**src/rtl/rate_gen_pkg.sv**
```systemverilog
// Shared types and default constants for the rate_gen data-rate clock generator.
package rate_gen_pkg;

  typedef enum logic {
    ST_IDLE = 1'b0,
    ST_RUN  = 1'b1
  } state_e;

  localparam int DIV_W_DEF       = 12;
  localparam int DEFAULT_DIV_DEF = 10;
  localparam int FRAC_W_DEF      = 4;

endpackage

```
**src/rtl/rate_frac_acc.sv**
```systemverilog
// Fractional accumulator for rate_gen. Adds the fractional numerator at each
// half-period boundary; a carry-out requests a one-cycle stretch of the next
// half-period. Only instantiated when RATE_GEN_FRAC_EN is defined.
module rate_frac_acc #(
  parameter int FRAC_W = 4
) (
  input  logic              i_clock,
  input  logic              i_reset_n,
  input  logic              i_boundary,
  input  logic              i_clear,
  input  logic [FRAC_W-1:0] i_frac,
  output logic              o_stretch
);

  logic [FRAC_W-1:0] r_acc;
  logic              r_stretch;

  // Accumulate at each boundary; the carry stretches the half-period that follows.
  always_ff @(posedge i_clock or negedge i_reset_n) begin
    if (!i_reset_n) begin
      r_acc     <= '0;
      r_stretch <= 1'b0;
    end else if (i_clear) begin
      r_acc     <= '0;
      r_stretch <= 1'b0;
    end else if (i_boundary) begin
      {r_stretch, r_acc} <= {1'b0, r_acc} + {1'b0, i_frac};
    end
  end

  assign o_stretch = r_stretch;

endmodule

```
**src/rtl/rate_gen.sv**
```systemverilog
// Runtime-programmable data-rate clock generator: 50% duty square wave with
// rise (tick) and toggle (half_tick) strobes. The half-period divisor is
// loaded into a shadow register and applied only at half-period boundaries
// (or while idle) so the output never glitches.
// Optional fractional divisor: define RATE_GEN_FRAC_EN.
module rate_gen
  import rate_gen_pkg::*;
#(
  parameter int DIV_W       = DIV_W_DEF,
  parameter int DEFAULT_DIV = DEFAULT_DIV_DEF,
  parameter int FRAC_W      = FRAC_W_DEF
) (
  input  logic              i_clock,
  input  logic              i_reset_n,
  input  logic              i_enable,
  input  logic [DIV_W-1:0]  i_div_in,
  input  logic [FRAC_W-1:0] i_frac_in,
  input  logic              i_div_load,
  output logic              o_output_data_rate,
  output logic              o_tick,
  output logic              o_half_tick,
  output logic              o_load_pending,
  output logic              o_busy
);

`ifdef RATE_GEN_FRAC_EN
  // One extra counter bit so a stretched half-period of a full-scale divisor fits.
  localparam int CNT_W = DIV_W + 1;
`else
  localparam int CNT_W = DIV_W;
`endif

  state_e           r_state;
  logic [CNT_W-1:0] r_counter;
  logic [DIV_W-1:0] r_cur_div;
  logic [DIV_W-1:0] r_shadow_div;
  logic             r_pending;
  logic             r_rate;
  logic             r_tick;
  logic             r_half_tick;
  logic             r_busy;

  logic             w_stretch;
  logic [CNT_W-1:0] w_term;
  logic             w_boundary;

  assign w_term     = CNT_W'(r_cur_div) + CNT_W'(w_stretch);
  assign w_boundary = (r_state == ST_RUN) && i_enable && (r_counter == w_term);

`ifdef RATE_GEN_FRAC_EN
  logic [FRAC_W-1:0] r_cur_frac;
  logic [FRAC_W-1:0] r_shadow_frac;
  logic              w_frac_clear;

  assign w_frac_clear = (r_state == ST_IDLE) || !i_enable;

  rate_frac_acc #(.FRAC_W(FRAC_W)) u_frac_acc (
    .i_clock    (i_clock),
    .i_reset_n  (i_reset_n),
    .i_boundary (w_boundary),
    .i_clear    (w_frac_clear),
    .i_frac     (r_cur_frac),
    .o_stretch  (w_stretch)
  );

  // Fractional shadow/current pair follows the same load/apply rules as the divisor.
  always_ff @(posedge i_clock or negedge i_reset_n) begin
    if (!i_reset_n) begin
      r_cur_frac    <= '0;
      r_shadow_frac <= '0;
    end else begin
      if (i_div_load) r_shadow_frac <= i_frac_in;
      if (r_pending && (r_state == ST_IDLE || w_boundary)) r_cur_frac <= r_shadow_frac;
    end
  end
`else
  logic w_unused_frac;
  assign w_unused_frac = ^i_frac_in;
  assign w_stretch     = 1'b0;
`endif

  // Main sequencer: IDLE holds the output low, RUN counts half-periods and toggles.
  always_ff @(posedge i_clock or negedge i_reset_n) begin
    if (!i_reset_n) begin
      r_state      <= ST_IDLE;
      r_counter    <= '0;
      r_cur_div    <= DIV_W'(DEFAULT_DIV);
      r_shadow_div <= DIV_W'(DEFAULT_DIV);
      r_pending    <= 1'b0;
      r_rate       <= 1'b0;
      r_tick       <= 1'b0;
      r_half_tick  <= 1'b0;
      r_busy       <= 1'b0;
    end else begin
      r_tick      <= 1'b0;
      r_half_tick <= 1'b0;
      if (i_div_load) r_shadow_div <= i_div_in;
      case (r_state)
        ST_IDLE: begin
          r_counter <= '0;
          r_rate    <= 1'b0;
          if (r_pending) r_cur_div <= r_shadow_div;
          // A load in this same cycle refills the shadow, so pending stays set.
          r_pending <= i_div_load;
          r_busy    <= i_enable;
          if (i_enable) r_state <= ST_RUN;
        end
        ST_RUN: begin
          if (!i_enable) begin
            // Forced return to zero: no strobes on this fall.
            r_state   <= ST_IDLE;
            r_busy    <= 1'b0;
            r_counter <= '0;
            r_rate    <= 1'b0;
            r_pending <= r_pending | i_div_load;
          end else if (w_boundary) begin
            r_counter   <= '0;
            r_rate      <= ~r_rate;
            r_half_tick <= 1'b1;
            r_tick      <= ~r_rate;
            // Boundary applies the value that was already pending; a same-cycle
            // load only lands in the shadow and waits for the next boundary.
            if (r_pending) r_cur_div <= r_shadow_div;
            r_pending <= i_div_load;
          end else begin
            r_counter <= r_counter + 1'b1;
            r_pending <= r_pending | i_div_load;
          end
        end
        default: r_state <= ST_IDLE;
      endcase
    end
  end

  assign o_output_data_rate = r_rate;
  assign o_tick             = r_tick;
  assign o_half_tick        = r_half_tick;
  assign o_load_pending     = r_pending;
  assign o_busy             = r_busy;

endmodule

```
**config.mk**
```make
export PLATFORM = asap7
export DESIGN_NAME = rate_gen
export DESIGN_NICKNAME = d
export VERILOG_FILES = /design/src/rtl/rate_gen_pkg.sv /design/src/rtl/rate_frac_acc.sv /design/src/rtl/rate_gen.sv
export SDC_FILE = /design/constraint.sdc
export NUM_CORES = 1
export LEC_CHECK = 0
export ABC_CLOCK_PERIOD_IN_PS = 600
export BUFFER_PORTS_ARGS = -buffer_cell BUFx2_ASAP7_75t_R
export CAP_MARGIN = 20
export CORE_MARGIN = 1
export CORE_UTILIZATION = 30
export CORNER = WC
export DETAILED_ROUTE_END_ITERATION = 7
export MAX_ROUTING_LAYER = M5
export PLACE_DENSITY_LB_ADDON = 0.25
export SYNTH_ARGS = -nofsm -noshare
export SYNTH_HDL_FRONTEND = slang
export SYNTH_HIERARCHICAL = 1
export SYNTH_MINIMUM_KEEP_SIZE = 0
export SYNTH_SLANG_ARGS = --single-unit
export TNS_END_PERCENT = 20
```
**constraint.sdc**
```tcl
# times in ps, capacitances in fF
create_clock -name i_clock -period 600 [get_ports i_clock]
set_clock_uncertainty 15 [all_clocks]
set_input_delay 120 -clock i_clock [delete_from_list [all_inputs] [get_ports i_clock]]
set_output_delay 120 -clock i_clock [all_outputs]
set_load 1 [all_outputs]
```
======== Yosys cells after proc, flatten, opt, wreduce, memory -nomap -nowiden ========
Cells that the tools add are included.
cells by class
  reductions and logical operators ........ 3
  muxes and demuxes ....................... 22
  bitwise operators ....................... 3
  equality and inequality tests ........... 5
  add/subtract/negate cells ............... 1
operator list
  cell                                                   count
  two-way mux 12 bit                                     5
  one-hot mux 12 bit (2 select lines)                    2
  adder 12 x 1 -> 12 bit, second input constant          1
  equality test 12 bit                                   1
  two-way mux 1 bit                                      12
  one-hot mux 1 bit (2 select lines)                     3
  inequality test 2 bit, second input constant           2
  inequality test 3 x 2 -> 1 bit, second input constant  1
  logical AND 1 bit                                      2
  inequality test 2 x 1 -> 1 bit, second input constant  1
  NOT 1 bit                                              2
  AND reduction 2 bit                                    1
  bitwise OR 1 bit                                       1
storage, ports and cells
  bits in registers ....................... 42
  logic and storage cells ................. 43
  output and inout port bits .............. 5
  input bits .............................. 20

======== Logic depth before layout (Yosys ltp) ========
  word-level depth ........................ 5
  mapped depth ............................ 7
  depth with buffers taken out ............ 4

======== Least setup slack after synthesis ========
No wires, ideal clock.
  path type ............................... register to register
  start point ............................. register r_counter[6]
  end point ............................... register r_cur_div[0]
  path buffers ............................ 2
  library setup time ...................... 10.6 ps
  period minus slack after synthesis ...... 461.4 ps
  cell stages (with the launch flop) ...... 7
  path slack .............................. 138.6 ps
  data required time ...................... 574.4 ps
  data arrival time ....................... 435.8 ps
  cell sequence ........................... DFFASRHQNx1 XOR2x2 OR4x1 BUFx2 OR4x1 OA211x2 BUFx6f
between the ends
  longest elaborated chain between the ends .. 4
RTL lines
  what                                             RTL line         source
  start, declared                                  rate_gen.sv:34   logic [CNT_W-1:0] r_counter;
  start signal, assigned                           rate_gen.sv:126  r_counter <= r_counter + 1'b1;
  equality test 12 bit                             rate_gen.sv:48   assign w_boundary = (r_state == ST_RUN) && i_enable && (r_counter == w_term);
  logical AND 1 bit                                rate_gen.sv:48
  inequality test 2 x 1 -> 1 bit (no source line)  --
  AND reduction 2 bit (no source line)             --
  end signal, assigned                             rate_gen.sv:87   r_cur_div <= DIV_W'(DEFAULT_DIV);
  end signal, assigned                             rate_gen.sv:102  if (r_pending) r_cur_div <= r_shadow_div;
  end signal, assigned                             rate_gen.sv:123  if (r_pending) r_cur_div <= r_shadow_div;
  end, declared                                    rate_gen.sv:35   logic [DIV_W-1:0] r_cur_div;
Every way passes these cells.
A chain may end at the register's enable or synchronous reset.

======== Worst setup path after layout ========
  start point ............................. register r_counter[0]
  end point ............................... register r_cur_div[11]
Same word-level chain as after synthesis.

==> summary.json <==
{
  "run_status": {
    "run_status": "finished clean"
  },
  "sta": {
    "hold_viol_final": 0,
    "timing.slew.headroom": 0.376,
    "achievable-frequency_mhz": 2050,
    "final_period_minus_worst_setup_slack_ps": 488,
    "drv_slew": 0,
    "unrepaired_setup_endpoints_after_global_routing": "false",
    "worst-slew-pin-transition_ps": 200,
    "final.period_utilization": 0.813,
    "setup-violations-final": 0,
    "setup_tns_ps": 0
  },
  "power_and_ir_drop": {
    "share_clk_of_total_power": 0.314,
    "cellPowerDensity_mw_per_mm2": 3180,
    "seq_power_share": 0.453,
    "vdd_drop_max_v": 0.00114,
    "switching_power_summed_over_all_nets_w": 0.0000412,
    "power.switching_fraction": 0.317,
    "p_comb_frac": 0.232,
    "internal-power_w": 0.0000882,
    "cell_leakage_power_nw": 336
  },
  "worst_setup_path": {
    "critPathMaxFanout": 12,
    "critical_path_class": "register to register",
    "cp-start-kind": "register",
    "type_of_element_capturing_the_critical_path": "register",
    "crit_end": "r_cur_div[11]",
    "reg2reg_from": "r_counter[0]",
    "worst_ep_required_time_ps": 641,
    "crit_path_start": "r_counter[0]",
    "worst_r2r_path_depth": 4,
    "critPathArrivalTime_ps": 529,
    "end_of_the_worst_register_to_register_path": "r_cur_div[11]",
    "timing.reg2reg.setup_slack_ps": 112
  },
  "cells_and_area": {
    "sequential_cell_area_sq_um": 15.9,
    "final_core_util": 0.341,
    "fillCellCount": 631,
    "final_cell_area_sq_um": 40.8,
    "n_antenna_cell": 0,
    "multi_input_area_sq_um": 17.2,
    "design.final.nets": 314,
    "fraction_of_layout_cells_with_a_size_suffix_above_1": 0.302,
    "area_growth_pct": 9.39,
    "mostFrequentLayoutCells": "DFFASRHQNx1, TIEHIx1, OR3x1"
  },
  "floorplanning": {
    "design.die.area_sq_um": 173,
    "num_io_pins": 25,
    "floorplan.die.height_microns": 13.1,
    "coreArea_sq_um": 120,
    "rows": 40,
    "die_x_microns": 13.1,
    "initial_utilization": 0.312
  },
  "place": {
    "placed_cell_area_sq_um": 39.9,
    "port_buffers": 20,
    "hpwl_microns": 426,
    "routabilityCongestion": 0.549
  },
  "run": {
    "timing.max_cap.violations": 0
  },
  "yosys": {
    "synth_instances": 254,
    "synth_area_leader_cell": "DFFASRHQNx1",
    "synth_top_area_frac": 0.427,
    "post_synth_instance_area_sq_um": 37.3,
    "ys_warn_count": 32,
    "synth_sequential_area_ratio": 0.427,
    "synth-async-reset-ratio": 1.00,
    "postSynthRegisterBits": 42,
    "synthTopCellsByArea": "DFFASRHQNx1, OR3x1, XOR2x2",
    "yosys_most_used_dff": "DFFASRHQNx1",
    "yosys.cell_types.count": 25,
    "synthesis.area_per_instance_sq_um": 0.147
  },
  "clock_tree": {
    "tritoncts.num_buffers": 5,
    "clock_latency_ps": 82,
    "post_cts_hold_buffer_count": 0,
    "path_clk_slew_ps": 40,
    "clock_tree_from_tritoncts": "built",
    "cts.sinks": 42,
    "clk_root_buffer_cell": "BUFx4",
    "setup_fix_bufs_post_cts": 0,
    "number_of_levels_the_h_tree_was_split_into": 2,
    "cts_resized": 0,
    "cts-root-to-sink-buffers": 2
  },
  "route": {
    "drt-initial-drc-count": 86,
    "drc": 0,
    "drt_pass1_iterations": 3,
    "via_count_of_the_routed_design": 2172,
    "wl_m3_microns": 282,
    "drt-m2-wl_microns": 252,
    "antenna_violating_nets_post_route": 0,
    "routed_wire_length_per_instance_microns": 1.52,
    "route.m4.wl_microns": 27,
    "vias_per_cell": 5.79,
    "detail_route.wirelength_microns": 569
  },
  "global_routing": {
    "pin_count_of_the_biggest_net_entering_global_routing": 28,
    "overflow_left_after_global_routing": 0,
    "total_routing_resource_utilization_after_global_routing": 0.0540,
    "via_count_of_the_first_global_routing_pass": 2096,
    "first_pass_grt_wire_length_microns": 967
  },
  "worst_hold_path": {
    "min_path_type": "primary input to register",
    "cell_count_of_the_worst_hold_path": 1
  }
}
through the flow:
stage                     setup slack (ps)  total power, W  cells  hold slack [ps]
after floorplan                        139       0.0000926    295             62.2
after global placement                 115       0.0000903    367             89.4
after detailed placement               114       0.0000905    367             90.1
after CTS                              110        0.000131    375             24.9
after global routing                  97.0        0.000134    375             22.0
final                                  112        0.000130    375             26.8
area by class of cell:
class | instances | area share
multi-input cells | 160 | 0.423
clock inverters | 2 | 0.00501
flip-flops and latches | 42 | 0.391
tie cells | 42 | 0.0451
clock buffers | 6 | 0.0168
well taps | 80 | 0.0572
inverters | 21 | 0.0225
repair buffers | 22 | 0.0397
metal layers:
| metal | part of all wire | GRT usage |
|---|---|---|
| M2 | 0.44 | 0.0938 |
| M3 | 0.50 | 0.0864 |
| M4 | 0.047 | 0.0129 |
| M5 | 0.014 | 0.00815 |
| M6 | 0 | - |
| M7 | 0 | - |
power groups by stage:
stage	logic (W)	registers (W)	clock network (W)
after CTS	0.0000302	0.0000589	0.0000416
final	0.0000301	0.0000588	0.0000407
after floorplan	0.0000331	0.0000595	0
after detailed placement	0.0000302	0.0000603	0
after global routing	0.0000321	0.0000593	0.0000431
after global placement	0.0000301	0.0000603	0
worst max-delay path, cell delays in order, from the launching register on:
cell and delay [ps]:
DFFASRHQNx1 143, XNOR2x2 60, AND4x1 65, AND5x1 111, OA211x2 64
state kept, by name, summed over array words and instances (netlist names):
register	flops
o_output_data_rate	1
o_tick	1
r_shadow_div	12
r_state	1
r_cur_div	12
o_busy	1
o_half_tick	1
r_counter	12
o_load_pending	1
cells in the mapped netlist (all sizes together), types with 2 or more instances:
master,number
DFFASRHQN,42
BUF,30
OR3,30
INV,21
NAND2,21
OR4,18
XOR2,15
OA211,12
XNOR2,12
AO21,11
NOR2,11
AND3,9
AND2,6
AND4,4
OA21,3
OAI21,2
OR2,2
cells by family after synthesis:
family                    after synthesis  synth area share
and+or+nand+nor                       103             0.256
buffers and inverters                  51             0.109
DFF                                    42             0.427
AOI/OAI and AO/OA                      30            0.0900
xor gates and xnor gates               27             0.117
other                                   1           0.00117
worst min-delay path by stage:
stage / from / end
after floorplan: i_reset_n / r_cur_div[1]
after global placement: o_busy / o_busy
after detailed placement: o_busy / o_busy
after CTS: i_enable / r_state
after global routing: i_enable / r_state
final: i_enable / r_state
Note: power is estimated with default switching activity, not from simulation.
